[src/rtl/exec_trace_monitor.sv]
// ---------------------------------------------------------------------------
// exec_trace_monitor
//
// Purpose: records every retiring instruction into a DEPTH-entry trace FIFO
// as {pc, instr, alu_result, mismatch}. An optional result checker
// re-computes the expected ALU result from the decoded opcode and operands
// and flags disagreements. The checker is compiled only when the macro
// EXEC_TRACE_CHECK_EN is defined. Without it, the mismatch bit is 0 and
// err_cnt/first_err_pc/err are tied to 0.
//
// Ports:
//   clk, rst            system clock, synchronous active-high reset
//   clear               synchronous soft clear of buffer, counters, flags
//   retire              one instruction retires this cycle
//   pc, instr           PC and instruction word of the retiring instruction
//   rd1, rd2            register-file read operands
//   alu_result          ALU output of the retiring instruction
//   rd_en               pop request for the oldest trace entry
//   rd_valid, rd_data   popped entry, valid one cycle after rd_en
//   count, empty, full  buffer occupancy and status
//   overflow            sticky: a retire arrived while the buffer was full
//   retire_cnt          saturating count of retired instructions
//   err_cnt, err        saturating mismatch count and sticky error flag
//   first_err_pc        PC of the first mismatching instruction
// ---------------------------------------------------------------------------
module exec_trace_monitor #(
  parameter int DATA_W = 64,
  parameter int PC_W   = 64,
  parameter int DEPTH  = 16,
  parameter int WRAP   = 1,
  parameter int CNT_W  = 32
) (
  input  logic                         clk,
  input  logic                         rst,
  input  logic                         clear,
  input  logic                         retire,
  input  logic [PC_W-1:0]              pc,
  input  logic [31:0]                  instr,
  input  logic [DATA_W-1:0]            rd1,
  input  logic [DATA_W-1:0]            rd2,
  input  logic [DATA_W-1:0]            alu_result,
  input  logic                         rd_en,
  output logic                         rd_valid,
  output logic [PC_W+32+DATA_W:0]      rd_data,
  output logic [$clog2(DEPTH):0]       count,
  output logic                         empty,
  output logic                         full,
  output logic                         overflow,
  output logic [CNT_W-1:0]             retire_cnt,
  output logic [CNT_W-1:0]             err_cnt,
  output logic [PC_W-1:0]              first_err_pc,
  output logic                         err
);

  localparam int AW    = $clog2(DEPTH);
  localparam int ENT_W = PC_W + 32 + DATA_W + 1;
  localparam logic [AW:0] FULL_CNT = (AW+1)'(DEPTH);

  function automatic logic [CNT_W-1:0] sat_inc(input logic [CNT_W-1:0] v);
    return (&v) ? v : v + 1'b1;
  endfunction

  logic w_mismatch;

`ifdef EXEC_TRACE_CHECK_EN
  localparam logic [10:0] OP_ADD  = 11'b10001011000;
  localparam logic [10:0] OP_SUB  = 11'b11001011000;
  localparam logic [10:0] OP_AND  = 11'b10001010000;
  localparam logic [10:0] OP_ORR  = 11'b10101010000;
  localparam logic [10:0] OP_LDUR = 11'b11111000010;
  localparam logic [10:0] OP_STUR = 11'b11111000000;

  logic signed [DATA_W-1:0] w_op_a;
  logic signed [DATA_W-1:0] w_op_b;
  logic signed [DATA_W-1:0] w_exp;
  logic                     w_chk;

  // CBZ, B, NOP and unknown encodings fall to the default arm and never
  // report a mismatch.
  always_comb begin
    w_op_a = rd1;
    w_op_b = rd2;
    w_exp  = '0;
    w_chk  = 1'b0;
    case (instr[31:21])
      OP_ADD:  begin w_exp = w_op_a + w_op_b; w_chk = 1'b1; end
      OP_SUB:  begin w_exp = w_op_a - w_op_b; w_chk = 1'b1; end
      OP_AND:  begin w_exp = w_op_a & w_op_b; w_chk = 1'b1; end
      OP_ORR:  begin w_exp = w_op_a | w_op_b; w_chk = 1'b1; end
      OP_LDUR, OP_STUR: begin
        w_exp = w_op_a + $signed({{(DATA_W-9){1'b0}}, instr[20:12]});
        w_chk = 1'b1;
      end
      default: begin w_exp = '0; w_chk = 1'b0; end
    endcase
    w_mismatch = w_chk && ($unsigned(w_exp) != alu_result);
  end

  logic [CNT_W-1:0] r_err_cnt;
  logic [PC_W-1:0]  r_first_err_pc;
  logic             r_err;

  always_ff @(posedge clk) begin
    if (rst || clear) begin
      r_err_cnt      <= '0;
      r_first_err_pc <= '0;
      r_err          <= 1'b0;
    end else if (retire && w_mismatch) begin
      r_err_cnt <= sat_inc(r_err_cnt);
      r_err     <= 1'b1;
      if (!r_err) r_first_err_pc <= pc;
    end
  end

  assign err_cnt      = r_err_cnt;
  assign first_err_pc = r_first_err_pc;
  assign err          = r_err;
`else
  logic w_unused_chk;
  assign w_unused_chk = ^{rd1, rd2};
  assign w_mismatch   = 1'b0;
  assign err_cnt      = '0;
  assign first_err_pc = '0;
  assign err          = 1'b0;
`endif

  logic [ENT_W-1:0] r_mem [DEPTH];
  logic [AW-1:0]    r_rptr;
  logic [AW-1:0]    r_wptr;
  logic [AW:0]      r_count;
  logic             r_overflow;
  logic [CNT_W-1:0] r_retire_cnt;
  logic             r_rd_valid_p1;
  logic [ENT_W-1:0] r_rd_data_p1;

  logic             w_full;
  logic             w_pop;
  logic             w_wr_en;
  logic [ENT_W-1:0] w_entry;

  assign w_full  = (r_count == FULL_CNT);
  assign w_pop   = rd_en && (r_count != '0);
  assign w_entry = {pc, instr, alu_result, w_mismatch};
  // A pop frees a slot before the push, so a push only fails when the
  // buffer stays full and overwriting is disabled.
  assign w_wr_en = retire && !rst && !clear && (w_pop || !w_full || (WRAP != 0));

  always_ff @(posedge clk) begin
    if (w_wr_en) r_mem[r_wptr] <= w_entry;
  end

  always_ff @(posedge clk) begin
    if (rst) begin
      r_rptr        <= '0;
      r_wptr        <= '0;
      r_count       <= '0;
      r_overflow    <= 1'b0;
      r_retire_cnt  <= '0;
      r_rd_valid_p1 <= 1'b0;
      r_rd_data_p1  <= '0;
    end else if (clear) begin
      r_rptr        <= '0;
      r_wptr        <= '0;
      r_count       <= '0;
      r_overflow    <= 1'b0;
      r_retire_cnt  <= '0;
      r_rd_valid_p1 <= 1'b0;
    end else begin
      // stage p1: popped entry registered onto the read port
      r_rd_valid_p1 <= w_pop;
      if (w_pop) begin
        r_rd_data_p1 <= r_mem[r_rptr];
        r_rptr       <= r_rptr + 1'b1;
      end
      if (retire) begin
        r_retire_cnt <= sat_inc(r_retire_cnt);
        if (w_pop || !w_full) begin
          r_wptr <= r_wptr + 1'b1;
          if (!w_pop) r_count <= r_count + 1'b1;
        end else begin
          r_overflow <= 1'b1;
          // Overwrite mode: the write slot equals the oldest slot, so the
          // read pointer moves past the entry just replaced.
          if (WRAP != 0) begin
            r_wptr <= r_wptr + 1'b1;
            r_rptr <= r_rptr + 1'b1;
          end
        end
      end else if (w_pop) begin
        r_count <= r_count - 1'b1;
      end
    end
  end

  assign rd_valid   = r_rd_valid_p1;
  assign rd_data    = r_rd_data_p1;
  assign count      = r_count;
  assign empty      = (r_count == '0);
  assign full       = w_full;
  assign overflow   = r_overflow;
  assign retire_cnt = r_retire_cnt;

endmodule

[config.mk]
export PLATFORM = ihp-sg13g2
export DESIGN_NAME = exec_trace_monitor
export DESIGN_NICKNAME = d
export VERILOG_FILES = /design/src/rtl/exec_trace_monitor.sv
export SDC_FILE = /design/constraint.sdc
export NUM_CORES = 2
export LEC_CHECK = 0
export ABC_AREA = 1
export ABC_CLOCK_PERIOD_IN_PS = 4480
export BUFFER_PORTS_ARGS = -buffer_cell sg13g2_buf_2
export CAP_MARGIN = 20
export CORE_MARGIN = 20
export CORE_UTILIZATION = 55
export CTS_CLUSTER_DIAMETER = 80
export DETAILED_ROUTE_END_ITERATION = 10
export GPL_ROUTABILITY_DRIVEN = 0
export PLACE_DENSITY = 0.76
export SETUP_SLACK_MARGIN = 0.5
export SYNTH_ARGS = -nofsm -noshare
export SYNTH_HDL_FRONTEND = slang
export SYNTH_SLANG_ARGS = --single-unit
[constraint.sdc]
create_clock -name clk -period 4.48 [get_ports clk]
set_input_delay 0.224 -clock clk [delete_from_list [all_inputs] [get_ports clk]]
set_output_delay 0.224 -clock clk [all_outputs]
set_load 0.01 [all_outputs]
; ---- Word level (Yosys, flattened, before mapping)
; Memories as Yosys holds them, arrays and structs flattened. A register that Yosys moved wholly into a read port is not among the register bits.
; Index checks and enable logic that the tools add are counted.
[op_classes]
n_addsub = 5
reduce_logical = 16
n_mux = 9
n_bitwise = 3
n_eq_ne = 3
[ops]
columns = operator, n
row1 = $add 32x1->32 const B, 1
row2 = $reduce_and 32->1, 1
row3 = $mux 5, 4
row4 = $mux 4, 3
row5 = $add 4x1->4 const B, 2
row6 = $reduce_and 2->1, 3
row7 = $add 5x1->5 const B, 1
row8 = $eq 5x5->1 const B, 1
row9 = $logic_not 5->1, 1
row10 = $reduce_bool 5->1, 1
row11 = $sub 5x1->5 const B, 1
row12 = $logic_and 1x1->1, 3
row13 = $logic_not 1->1, 3
row14 = $not 1->1, 3
row15 = $reduce_and 3->1, 1
row16 = $mux 1, 2
row17 = $ne 2x1->1 const B, 1
row18 = $ne 2x2->1 const B, 1
row19 = $reduce_bool 2->1, 1
row20 = $reduce_or 2->1, 1
row21 = $logic_or 1x1->1, 1
[totals]
elab_cells = 44
memories = 1
in_bits = 293
mem_bits_rw = 2560
out_inout_bits = 299
regBits = 208
[mem_list]
columns = name, depth, word_bits, rd, rd_clocked_by_memory_dff, wr, line
row1 = r_mem, 16, 160, 1, 1, 1, 127  ; logic [ENT_W-1:0] r_mem [DEPTH];

; ---- Depth between registers and ports, before layout
[depth]
word_depth = 5
ltp_mapped = 23

; ---- Worst setup path before layout
; Ideal clock, no wire load.
[synth_path]
kind = register to register
startpoint = reg r_retire_cnt[0], in the netlist retire_cnt[0]
endpoint = reg r_retire_cnt[12], in the netlist retire_cnt[12]
setup_ns = 0.128
arrival_time_ns = 2.247
setup_slack_ns = 2.105
stages_incl_launch_ff = 24
t_required_ns = 4.352
cell_sequence = dfrbpq_1 -> buf_8 -> nand2_2 -> nor3_2 -> nand4_1 -> buf_4 -> nor3_2 -> nand4_1 -> buf_4 -> nor3_2 -> nand4_1 -> buf_4 -> nor3_2 -> nand3_1 -> buf_4 -> nor3_2 -> nand2_2 -> nor2b_2 -> nand2_1 -> nand2_2 -> buf_16 -> buf_16 -> nand2_2 -> a21oi_2
[synth_via]
elab_chain_cells = 3
elab_cells_between_ends = 4
classes_between = add/sub (1) / bitwise (1) / reduce/logical (2)
[synth_rtl]
columns = element, line
row1 = start: declaration, 132  ; logic [CNT_W-1:0] r_retire_cnt;
row2 = start signal: assignment, 176  ; r_retire_cnt <= sat_inc(r_retire_cnt);
row3 = "parallel branches: the longest is 3 deep, another holds $add 32x1->32", -
; Several ways; the timed one is not identified.
; A chain may end at the register's enable or synchronous reset.

; ---- Worst setup path after layout
[layout_path]
startpoint = reg r_retire_cnt[1], in the netlist retire_cnt[1]
endpoint = reg r_retire_cnt[14], in the netlist retire_cnt[14]
; Same word-level chain as after synthesis.

==> flow_results.org <==
** Outcome
- Status :: finished, violations left
- Violated checks :: fanout limit

** STA
- Total negative setup slack :: 0 ns
- Highest Clock Rate :: 325 MHz
- Minimum clock period :: 3.07 ns
- Count of final hold-check violations :: 0
- Measured slew at the worst slew-check pin :: 1.17 ns
- Clock skew after layout :: 0.0134 ns
- Unrepaired setup endpoints after global routing :: no
- The max-slew violation count is 0.
- The final critical path takes up 68.6% of the cycle.
- Final setup violation count :: 0
- Max-fanout violation count :: 1
- Normalized max-slew margin :: 53.2%

** Pwr
- Worst VDD drop :: 18.4 mV
- Static leakage :: 10000 nW
- For this design the ratio of total power to cell area is 215 nW/um2.

** Logic synthesis
- Top post-synthesis cells by area :: dfrbpq_1, o21ai_1, nand2_1
- Average cell area after synthesis :: 16.5 um2
- Post-synth design cell area :: 229000 um2
- Fraction of the mapped netlist area in compound gates :: 16.9%
- In the synthesized netlist, mux cells make up 0.0554% of the area.
- Of the total synthesized cell area, the portion taken by XOR and XNOR cells is 0.120%.
- Post-synthesis share of cell area spent on and, or, nand and nor gates :: 18.5%
- Number of unique standard cell types used by synthesis :: 32
- Share of synthesized area occupied by flip-flops and latches :: 59.2%
- Synth warn :: 1
- Largest area contributor in the netlist :: dfrbpq_1
- After synthesis, the largest family of logic cells by area is simple AND/OR/NAND/NOR gates.
- The cell count after synthesis came out at 13800.
- The synthesized design devotes to its leading area cell type 59.2% of total area.
- In this run, synthesis produced a sequential element count of 2767.

** Placed design
- Detailed placer's ending HPWL :: 392000 um
- Summing all placed instances gives a cell area of 257000 um2.
- In this run the tool buffered the top-level ports with 365 buffer cells.
- After detailed placement, the design holds a cell count of 17700.

** Detailed routing
- Via Count :: 108000
- The first detailed-routing pass took 6 iterations.
- In the routed design, unresolved DRC markers number 0.
- For this block, the initial DRC count from the detailed router was 6511.
- Average wire per cell in the routed design :: 28.6 um
- In this run the remaining antenna-violating nets after routing total 0.
- For this block, the routed nets add up to 524000 um of wire.
- Using the TritonRoute via totals, the vias-per-cell ratio works out to 5.90.

** Floorplanning
- Tapcell count :: 0
- The initial utilization of the core area, before any placement, comes to 55.3%.
- Row generation in the floorplan step produced 170 rows.
- 592 I/O pins were placed.
- The floorplan step defined a die boundary enclosing 470000 um2.
- Die width :: 685 um
- Die Y :: 685 um
- After floorplanning, the core was sized to cover 415000 um2.

** Hold path
- Hold Crit Class :: in -> reg
- The worst hold path begins at alu_result[21].
- Depth of the worst hold-timing path :: 4

** GRT
- Global routing finished with a remaining overflow of 0.
- Tot GR Track Use :: 13.8%
- The first global-routing pass estimated 786000 um of wire.
- Initial antenna violation count :: 6
- Entering global routing, the biggest net connects 17 pins.
- Number of global-route vias before repair :: 108000

** Cells and area
- Fillers :: 19500
- Total non-filler cell area in the finished layout :: 281000 um2
- The post-route netlist has 5.33% of its cells at a drive strength greater than 1.
- Number of antenna diodes :: 0
- Relative to the synthesized area, the layout overhead comes to 22.8%.
- Fin cells :: 18300
- In the final design database the tool counted 18500 nets.

** Clock network
- Maximum clock insertion buffer count :: 4
- Clock-pin slew was measured on the worst setup and hold paths at 0.02 ns.
- Clock network latency to the later pin of the worst-skew pair :: 0.47 ns
- In this run, CTS created clock tree buffers numbering 431.
- Buffer type at the clock tree root :: buf_16
- CTS tree :: done
- Once the clock tree was built, the resizer swapped 0 gates to a different size.
- The H-tree generated during clock tree synthesis spans 6 levels.
- Counting every sink on the clock net gives 2767.

** Setup path
- Type of element capturing the critical path :: flip-flop
- The worst setup path is of the reg -> reg kind.
- STA puts the critical path data arrival time at 3.42 ns.
- Data on the critical path is required at its endpoint by 4.82 ns.
- Along the worst path, the maximum fanout reaches 8.
- Count of cells along the worst register-to-register path :: 17
- STA classifies the critical path startpoint as a flip-flop.
- In this run the worst setup path begins at retire_cnt[1].
- Crit Reg-Reg Startpoint :: retire_cnt[1]

** Flow run
- The tool flagged a number of max-cap violations equal to 0.
metal layers:
metal | wire [um] | vias to the layer above | global-route usage, %
Metal2 | 264000 | 49700 | 32.7
Metal1 | - | 55000 | -
Metal5 | 435 | - | 0
Metal4 | 22400 | 42 | 0.321
Metal3 | 236000 | 3198 | 22.9
cell usage in the layout (no fill, tap or decap), drive strengths merged, types with 4 or more instances in the layout:
cell / count
o21ai: 3006
nand2: 2955
buf: 2850
dfrbpq: 2767
tiehi: 2767
nand3: 1061
nand2b: 874
a21oi: 627
inv: 261
nor2: 259
a221oi: 231
a22oi: 201
dlygate4sd3: 159
tielo: 98
and2: 87
nor2b: 19
nor3: 19
xnor2: 12
a21o: 9
mux2: 7
xor2: 7
and3: 4
nand4: 4
where the power goes:
| part | internal (mW) | total (mW) | switching [mW] |
|---|---|---|---|
| logic | 0.984 | 2.74 | 1.75 |
| clock network | 15.2 | 22.9 | 7.71 |
| registers | 34.6 | 34.8 | 0.285 |
synthesized netlist by cell type (all sizes together):
master / instances
o21ai: 3006
nand2: 2955
dfrbpq: 2767
buf: 1438
nand3: 1061
nand2b: 874
a21oi: 627
nor2: 259
inv: 257
a221oi: 231
a22oi: 201
and2: 87
nor2b: 19
nor3: 19
xnor2: 12
a21o: 9
mux2: 7
xor2: 7
and3: 4
nand4: 4
nor4: 2
tiehi: 1
tielo: 1
logic make-up (layout without fill, tap and decap cells):
kind of cell / count (synthesis) / in the layout
AND/OR/NAND/NOR: 5284 / 5284
AO/OA/AOI/OAI: 4074 / 4074
flip-flops: 2767 / 2767
buffers and inverters: 1695 / 3270
XOR/XNOR: 19 / 19
multiplexers: 7 / 7
other: 2 / 2865
layout make-up:
type	count	area, um2	share of cell area, %
flip-flops and latches	2767	136000	48.2
multi-input cells	9384	81400	28.9
clock inverters	4	29.0	0.0103
inverters	257	1400	0.497
repair buffers	2539	20900	7.41
clock buffers	470	21300	7.57
tie cells	2865	20800	7.39
critical path: stages (launching register included):
cell,delay [ns]
dfrbpq_1,0.23
nand2_2,0.10
nor3_2,0.16
nand4_1,0.23
nor3_2,0.17
nand4_1,0.26
nor3_2,0.18
nand4_1,0.28
nor3_2,0.18
nand3_1,0.18
nor3_2,0.19
nand2_2,0.10
nor2b_2,0.08
a21oi_2,0.13
buf_1,0.17
buf_1,0.17
nand2_1,0.07
a21oi_2,0.05
state kept, by name, indices dropped and copies added (netlist names):
name and count:
overflow 1, count 5, r_rptr 4, r_mem 2560, retire_cnt 32, rd_valid 1
r_wptr 4, rd_data 160
through the flow:
stage	power, mW	hold slack (ns)	utilization [%]	setup slack [ns]
after floorplan	36.8	0.266	-	2.11
after global placement	37.6	0.274	62.1	1.32
after detailed placement	37.7	0.279	62.1	1.26
after CTS	60.4	0.0155	67.9	1.38
after global routing	61.7	0.0101	67.9	1.02
final	60.5	0.199	67.9	1.41
what timing repair did:
item	CTS	global route
hold buffers	159	0
setup endpoints to repair	0	0
endpoints found under the hold margin	703	0
setup buffers	0	0
final timing paths:
| kind | to | slack [ns] |
|---|---|---|
| max | retire_cnt[14] | 1.41 |
| min | r_mem[15][21] | 0.20 |
| max reg2reg | retire_cnt[14] | 1.41 |
| min reg2reg | r_mem[12][130] | 0.28 |
Power figures use the tool's default switching activity.
